==> src/rtl/mem_port_arbiter.sv <==
// Serialises data (MA) and fetch (IF) accesses onto one memory port and freezes the pipeline meanwhile.
// Latency 1+Ld+Li cycles, then one release cycle. Optional counters: define MEM_PORT_ARBITER_PERF_EN.
module mem_port_arbiter #(
    parameter int ADDR_W = 32,
    parameter int DATA_W = 32
) (
    input  logic              clk,
    input  logic              rst,
    input  logic              imem_req,
    input  logic [ADDR_W-1:0] imem_addr,
    output logic [DATA_W-1:0] imem_rdata,
    input  logic [3:0]        dmem_read,
    input  logic [2:0]        dmem_write,
    input  logic [ADDR_W-1:0] dmem_addr,
    input  logic [DATA_W-1:0] dmem_wdata,
    output logic [DATA_W-1:0] dmem_rdata,
    output logic              busywait,
    output logic              mem_read,
    output logic              mem_write,
    output logic [2:0]        mem_size,
    output logic [ADDR_W-1:0] mem_addr,
    output logic [DATA_W-1:0] mem_wdata,
    input  logic [DATA_W-1:0] mem_rdata,
    input  logic              mem_ready
`ifdef MEM_PORT_ARBITER_PERF_EN
    ,
    output logic [31:0]       perf_stall_cycles,
    output logic [31:0]       perf_dacc,
    output logic [31:0]       perf_iacc
`endif
);

    typedef enum logic [1:0] {IDLE, D_ACC, I_ACC, RELEASE} state_t;

    state_t            state, next_state;
    logic              data_pend;
    logic              busy_raw;
    logic              nxt_read, nxt_write;
    logic [2:0]        nxt_size;
    logic [ADDR_W-1:0] nxt_addr;
    logic [DATA_W-1:0] nxt_wdata;

    assign data_pend = dmem_read[3] | dmem_write[2];

    always_ff @(posedge clk or negedge rst) begin
        if (!rst) state <= IDLE;
        else      state <= next_state;
    end

    always_comb begin
        next_state = state;
        case (state)
            IDLE:    if (data_pend)     next_state = D_ACC;
                     else if (imem_req) next_state = I_ACC;
            D_ACC:   if (mem_ready)     next_state = imem_req ? I_ACC : RELEASE;
            I_ACC:   if (mem_ready)     next_state = RELEASE;
            RELEASE: next_state = IDLE;
            default: next_state = IDLE;
        endcase
    end

    // Port controls are computed from the state being entered so they are registered
    // on entry and re-sampled every cycle the access is held.
    always_comb begin
        nxt_read  = 1'b0;
        nxt_write = 1'b0;
        nxt_size  = mem_size;
        nxt_addr  = mem_addr;
        nxt_wdata = mem_wdata;
        busy_raw  = 1'b0;
        case (next_state)
            D_ACC: begin
                nxt_write = dmem_write[2];
                nxt_read  = ~dmem_write[2];
                nxt_addr  = dmem_addr;
                nxt_wdata = dmem_wdata;
                nxt_size  = dmem_write[2] ? {1'b0, dmem_write[1:0]} : dmem_read[2:0];
            end
            I_ACC: begin
                nxt_read = 1'b1;
                nxt_addr = imem_addr;
                nxt_size = 3'b010;
            end
            default: ;
        endcase
        case (state)
            IDLE:          busy_raw = imem_req | data_pend;
            D_ACC, I_ACC:  busy_raw = 1'b1;
            default:       busy_raw = 1'b0;
        endcase
    end

    // Gated by reset so the pipeline is released the moment reset asserts.
    assign busywait = rst & busy_raw;

    always_ff @(posedge clk or negedge rst) begin
        if (!rst) begin
            mem_read   <= 1'b0;
            mem_write  <= 1'b0;
            mem_size   <= '0;
            mem_addr   <= '0;
            mem_wdata  <= '0;
            imem_rdata <= '0;
            dmem_rdata <= '0;
        end else begin
            mem_read  <= nxt_read;
            mem_write <= nxt_write;
            mem_size  <= nxt_size;
            mem_addr  <= nxt_addr;
            mem_wdata <= nxt_wdata;
            if (state == D_ACC && mem_ready && mem_read)
                dmem_rdata <= mem_rdata;
            if (state == I_ACC && mem_ready)
                imem_rdata <= mem_rdata;
        end
    end

`ifdef MEM_PORT_ARBITER_PERF_EN
    always_ff @(posedge clk or negedge rst) begin
        if (!rst) begin
            perf_stall_cycles <= '0;
            perf_dacc         <= '0;
            perf_iacc         <= '0;
        end else begin
            if (busywait)                      perf_stall_cycles <= perf_stall_cycles + 32'd1;
            if (state == D_ACC && mem_ready)   perf_dacc         <= perf_dacc + 32'd1;
            if (state == I_ACC && mem_ready)   perf_iacc         <= perf_iacc + 32'd1;
        end
    end
`endif

endmodule
==> config.mk <==
export PLATFORM = ihp-sg13g2
export DESIGN_NAME = mem_port_arbiter
export DESIGN_NICKNAME = d
export VERILOG_FILES = /design/src/rtl/mem_port_arbiter.sv
export SDC_FILE = /design/constraint.sdc
export NUM_CORES = 1
export LEC_CHECK = 0
export BUFFER_PORTS_ARGS = -buffer_cell sg13g2_buf_2
export CAP_MARGIN = 30
export CORE_MARGIN = 18
export CORE_UTILIZATION = 43
export DETAILED_ROUTE_END_ITERATION = 6
export PLACE_DENSITY = 0.77
export REMOVE_ABC_BUFFERS = 1
export SYNTH_ARGS = -nofsm -noshare
export SYNTH_HDL_FRONTEND = slang
export SYNTH_SLANG_ARGS = --single-unit
==> constraint.sdc <==
create_clock -name clk -period 0.95 [get_ports clk]
set_input_delay 0.0475 -clock clk [delete_from_list [all_inputs] [get_ports clk]]
set_output_delay 0.0475 -clock clk [all_outputs]
set_load 0.02 [all_outputs]
======== Yosys cells after proc, flatten, opt, wreduce, memory -nomap -nowiden ========
Cells that the tools add are included.
storage, ports and cells
  bits in latches ......................... 0
  logic and storage cells ................. 35
  ROM bits ................................ 0
  memories kept ........................... 0
  memory bits (writable) .................. 0
  output and inout bits ................... 134
  input bits .............................. 139
  register bits after elaboration ......... 135
operators by class
  reductions and logical operators ........ 6
  shift-type cells ........................ 0
  eq/ne operators ......................... 5
  multipliers ............................. 0
  muxes and demuxes ....................... 12
  div/mod/pow operators ................... 0
  magnitude comparators ................... 0
  bitwise gates (word level) .............. 4
  add/subtract/negate cells ............... 0
operators with widths
  operator              count
  $pmux W32 S2          1
  $mux W2               4
  $pmux W2 S4           1
  $eq A2 B2 Y1 const B  3
  $pmux W3 S2           1
  $eq A2 B1 Y1 const B  2
  $pmux W1 S2           2
  $logic_and A1 B1 Y1   3
  $mux W3               1
  $logic_not A2 Y1      1
  $mux W1               2
  $or A1 B1 Y1          2
  $reduce_bool A2 Y1    1
  $reduce_or A2 Y1      1
  $and A1 B1 Y1         1
  $not A1 Y1            1

======== Longest topological paths before layout ========
  depth in word-level cells ............... 5
  mapped depth ............................ 7

======== Least setup slack after synthesis ========
No wires, ideal clock.
  path kind ............................... register -> register
  from .................................... reg state[0]
  to ...................................... reg dmem_rdata[10]
  setup slack ............................. 0.000 ns
  cell stages (with the launch flop) ...... 7
  data arrival time ....................... 0.828 ns
  path buffers ............................ 3
  setup time .............................. 0.122 ns
  period minus slack after synthesis ...... 0.950 ns
  path through ............................ dfrbpq_1 -> buf_8 -> and2_2 -> and2_1 -> buf_2 -> buf_4 -> mux2_1
on the way
  cells in the longest elaborated chain, start to end .. 3
ends and longest elaborated chain
  item                               line  text
  start, declared                    35    state_t state, next_state;
  start signal, assigned             47    else state <= next_state;
  $eq A2 B1 Y1                       111   if (state == D_ACC && mem_ready && mem_read)
  $logic_and A1 B1 Y1 (2 in series)  111
  end signal, assigned               112   dmem_rdata <= mem_rdata;
  end, declared                      16    output logic [DATA_W-1:0] dmem_rdata,
Every way passes these cells.
A chain may end at the register's enable or synchronous reset.

======== Worst setup path in the final report ========
  from .................................... reg state[0]
  to ...................................... reg mem_addr[23]
on the way
  cells in the longest elaborated chain, start to end .. 5
  elaborated cells on any way between the ends .. 13
  those cells by class .................... eq/ne: 5; mux: 6; reduce/logical: 2
ends and longest elaborated chain
  item                                                       line  text
  $mux W2                                                    54    else if (imem_req) next_state = I_ACC;
  $mux W2                                                    53    IDLE: if (data_pend) next_state = D_ACC;
  $pmux W2 S4 *                                              52    case (state)
  $eq A2 B2 Y1 / $eq A2 B1 Y1 (equally long branches)        71    case (next_state)
  $pmux W32 S2 / $reduce_bool A2 Y1 (equally long branches)  n/a
  end signal, assigned                                       109   mem_addr <= nxt_addr;
  end, declared                                              21    output logic [ADDR_W-1:0] mem_addr,
Mark *: on every way between the ends. The rest lies on a longest branch, timed or not.

==> impl_metrics.json <==
{
  "dpl.hpwl_um": 20300,
  "ys_seq_area_frac": 0.654,
  "dpl-instance-area_mm2": 0.0132,
  "power_frac_comb": 0.347,
  "die-area_mm2": 0.0359,
  "clk_pin_slew_ns": 0.02,
  "drt-total-wl_um": 32900,
  "diodes": 0,
  "drive_gt1_frac": 0.407,
  "fin_ws_ns": -0.199,
  "grt_antenna_before_repair": 0,
  "cp_slowest_cell": "a221oi_1",
  "rows": 40,
  "cp_top_family": "buffers and inverters",
  "startpoint_type": "flop",
  "r2r_cells": 6,
  "grt_pass1_vias": 5756,
  "numClockSinks": 135,
  "hp-class": "in -> reg",
  "cts-root-buf": "buf_8",
  "clock_path_buffers": 3,
  "violations": "fanout limit, setup timing",
  "grt_pass1_wl_um": 47100,
  "p_total_mw": 30.3,
  "wl_per_cell_um": 34.2,
  "avgViaCountPerCell": 5.73,
  "port_buffers": 272,
  "drt_first_pass_iters": 5,
  "max_freq_mhz": 871,
  "gp_congestion": 0.606,
  "hold_viol_final": 0,
  "p_sw_mw": 8.00,
  "syn-cell-area_mm2": 0.0101,
  "layout_commonest_cell": "buf_2",
  "power_density_mw_per_mm2": 1690,
  "globalRouteTotalUtil": 0.120,
  "drc": 0,
  "ys_warn_count": 1,
  "cts_buffers": 49,
  "ys_ff_latch": 135,
  "tightest_slew_ns": 0.244,
  "maxSlewViolCount": 0,
  "antenna_left": 0,
  "die_w_um": 189,
  "critPathMaxStageDelay_ns": 0.22,
  "drt-initial-drc-count": 303,
  "p_sw_frac": 0.264,
  "critical_path_required_ns": 1.18,
  "utilization": 0.776,
  "via_count": 5518,
  "whs_path_depth": 3,
  "period_share": 1.21,
  "p_seq_frac": 0.418,
  "relSlewSlack": 0.903,
  "ys_types": 24,
  "ir_drop_uv": 37700,
  "setup_viol": 98,
  "cts_tree": "done",
  "critical_path_arrival_ns": 1.38,
  "crit_top_cell": "a221oi_1",
  "drv_cap": 0,
  "cp.buffers_inverters": 3,
  "start_util": 0.437,
  "layout_common_cells": "buf_2 (284), dlygate4sd3_1 (137), dfrbpq_1 (133)",
  "leakagePower_nw": 563,
  "p_int_mw": 22.3,
  "cts_max_level": 5,
  "overflow": 0,
  "crit_cells": 6,
  "fin_setup_tns_ns": -12.05,
  "finalClockSkew_ns": 0.0108,
  "pin_count": 273,
  "fp.dieH_um": 189,
  "timing.critical_path.cells": "buf_2, xor2_1, a221oi_1, buf_4, buf_8, a221oi_1",
  "critPathMaxFanout": 8,
  "fp.coreArea_mm2": 0.0232,
  "syn_to_final_growth_pct": 77.6,
  "fin_crit_ns": 1.15,
  "cp-end-kind": "flop",
  "final_area_mm2": 0.0180,
  "rsz0062_at_grt": "true",
  "clock_latency_ns": 0.37,
  "status": "finished with violations",
  "critPathKind": "reg -> reg",
  "avgSynthCellArea_um2": 24.0,
  "syn_inst": 421,
  "clkPwrFrac": 0.235,
  "tap_cells": 0,
  "placed_cells": 747,
  "drv_fanout": 1,
  "stdcell_count": 963,
  "grt_max_degree": 17,
  "layout.nets": 1097
}
## stage by stage
| stage | hold slack, ns | setup slack [ns] |
|---|---|---|
| after detailed placement | 0.228 | -0.175 |
| after floorplan | 0.134 | -0.861 |
| after global routing | 0.0279 | -0.282 |
| after global placement | 0.224 | -0.0978 |
| final | 0.0375 | -0.199 |
| after CTS | 0.00197 | -0.128 |
## flip-flops by register name, indices dropped and copies added, names as in the netlist
signal      count
mem_addr       32
mem_wdata      32
dmem_rdata     32
state           2
imem_rdata     32
mem_write       1
mem_read        1
mem_size        3
## cell families after synthesis
logic type | count (synthesis) | share of synthesized area
XOR/XNOR | 1 | 0.00144
AO/OA/AOI/OAI | 41 | 0.0567
AND/OR/NAND/NOR | 54 | 0.0432
buffers and inverters | 93 | 0.0707
multiplexers | 97 | 0.174
flip-flops | 135 | 0.654
## area by class of cell
type,instances,area [um2]
repair buffers,510,6610
inverters,69,376
clock buffers,49,1500
clock inverters,7,38.1
multi-input cells,193,2820
fillers,768,5190
flip-flops and latches,135,6620
## worst register-to-register path, stage delays in order, from the launching register on
cell	delay, ns
dfrbpq_2	0.21
buf_2	0.09
xor2_1	0.09
a221oi_1	0.22
buf_4	0.22
buf_8	0.10
a221oi_1	0.08
## synth_stat cells, drive strengths merged
library cell,count,share of area
a21o,1,0.0013
a221oi,35,0.050
a22oi,4,0.0043
and2,4,0.0038
buf,24,0.034
dfrbpq,135,0.65
inv,69,0.037
mux2,97,0.17
nand2,2,0.0018
nand2b,3,0.0027
nand3b,1,0.0013
nor2,35,0.025
nor2b,2,0.0018
nor3,2,0.0018
nor4,1,0.0011
o21ai,1,0.00090
or2,3,0.0027
or3,1,0.0013
xor2,1,0.0014
## metal layers
layer | track usage | routed length (um) | vias to the layer above
Metal1 | - | - | 2632
Metal5 | 0 | 8 | -
Metal2 | 0.321 | 18000 | 2648
Metal3 | 0.165 | 13000 | 235
Metal4 | 0.0126 | 1850 | 3
## path summary, 6_finish.rpt
check,to,slack (ns),from
min reg2reg,mem_addr[21],0.30,mem_addr[21]
max,mem_addr[23],-0.20,state[0]
max in group asynchronous,dmem_rdata[22],0.45,rst
min in group asynchronous,state[0],0.08,rst
min,mem_write,0.04,dmem_write[2]
max reg2reg,mem_addr[23],-0.20,state[0]
## power groups by stage
stage	clock [mW]	sequential, mW	combinational, mW
after floorplan	0	13.9	2.87
after global placement	0	12.5	8.15
after detailed placement	0	12.6	8.34
after CTS	7.11	12.6	9.82
after global routing	7.46	12.9	11.1
final	7.12	12.7	10.5
## timing repair
item                       CTS  global route
hold buffers               137             0
hold endpoints to repair   133             0
gates cloned                 0             0
resized for setup           49            30
setup endpoints to repair   93           101
setup buffers               20             8
pin swaps                   16            11
(Power assumes the default switching activity.)
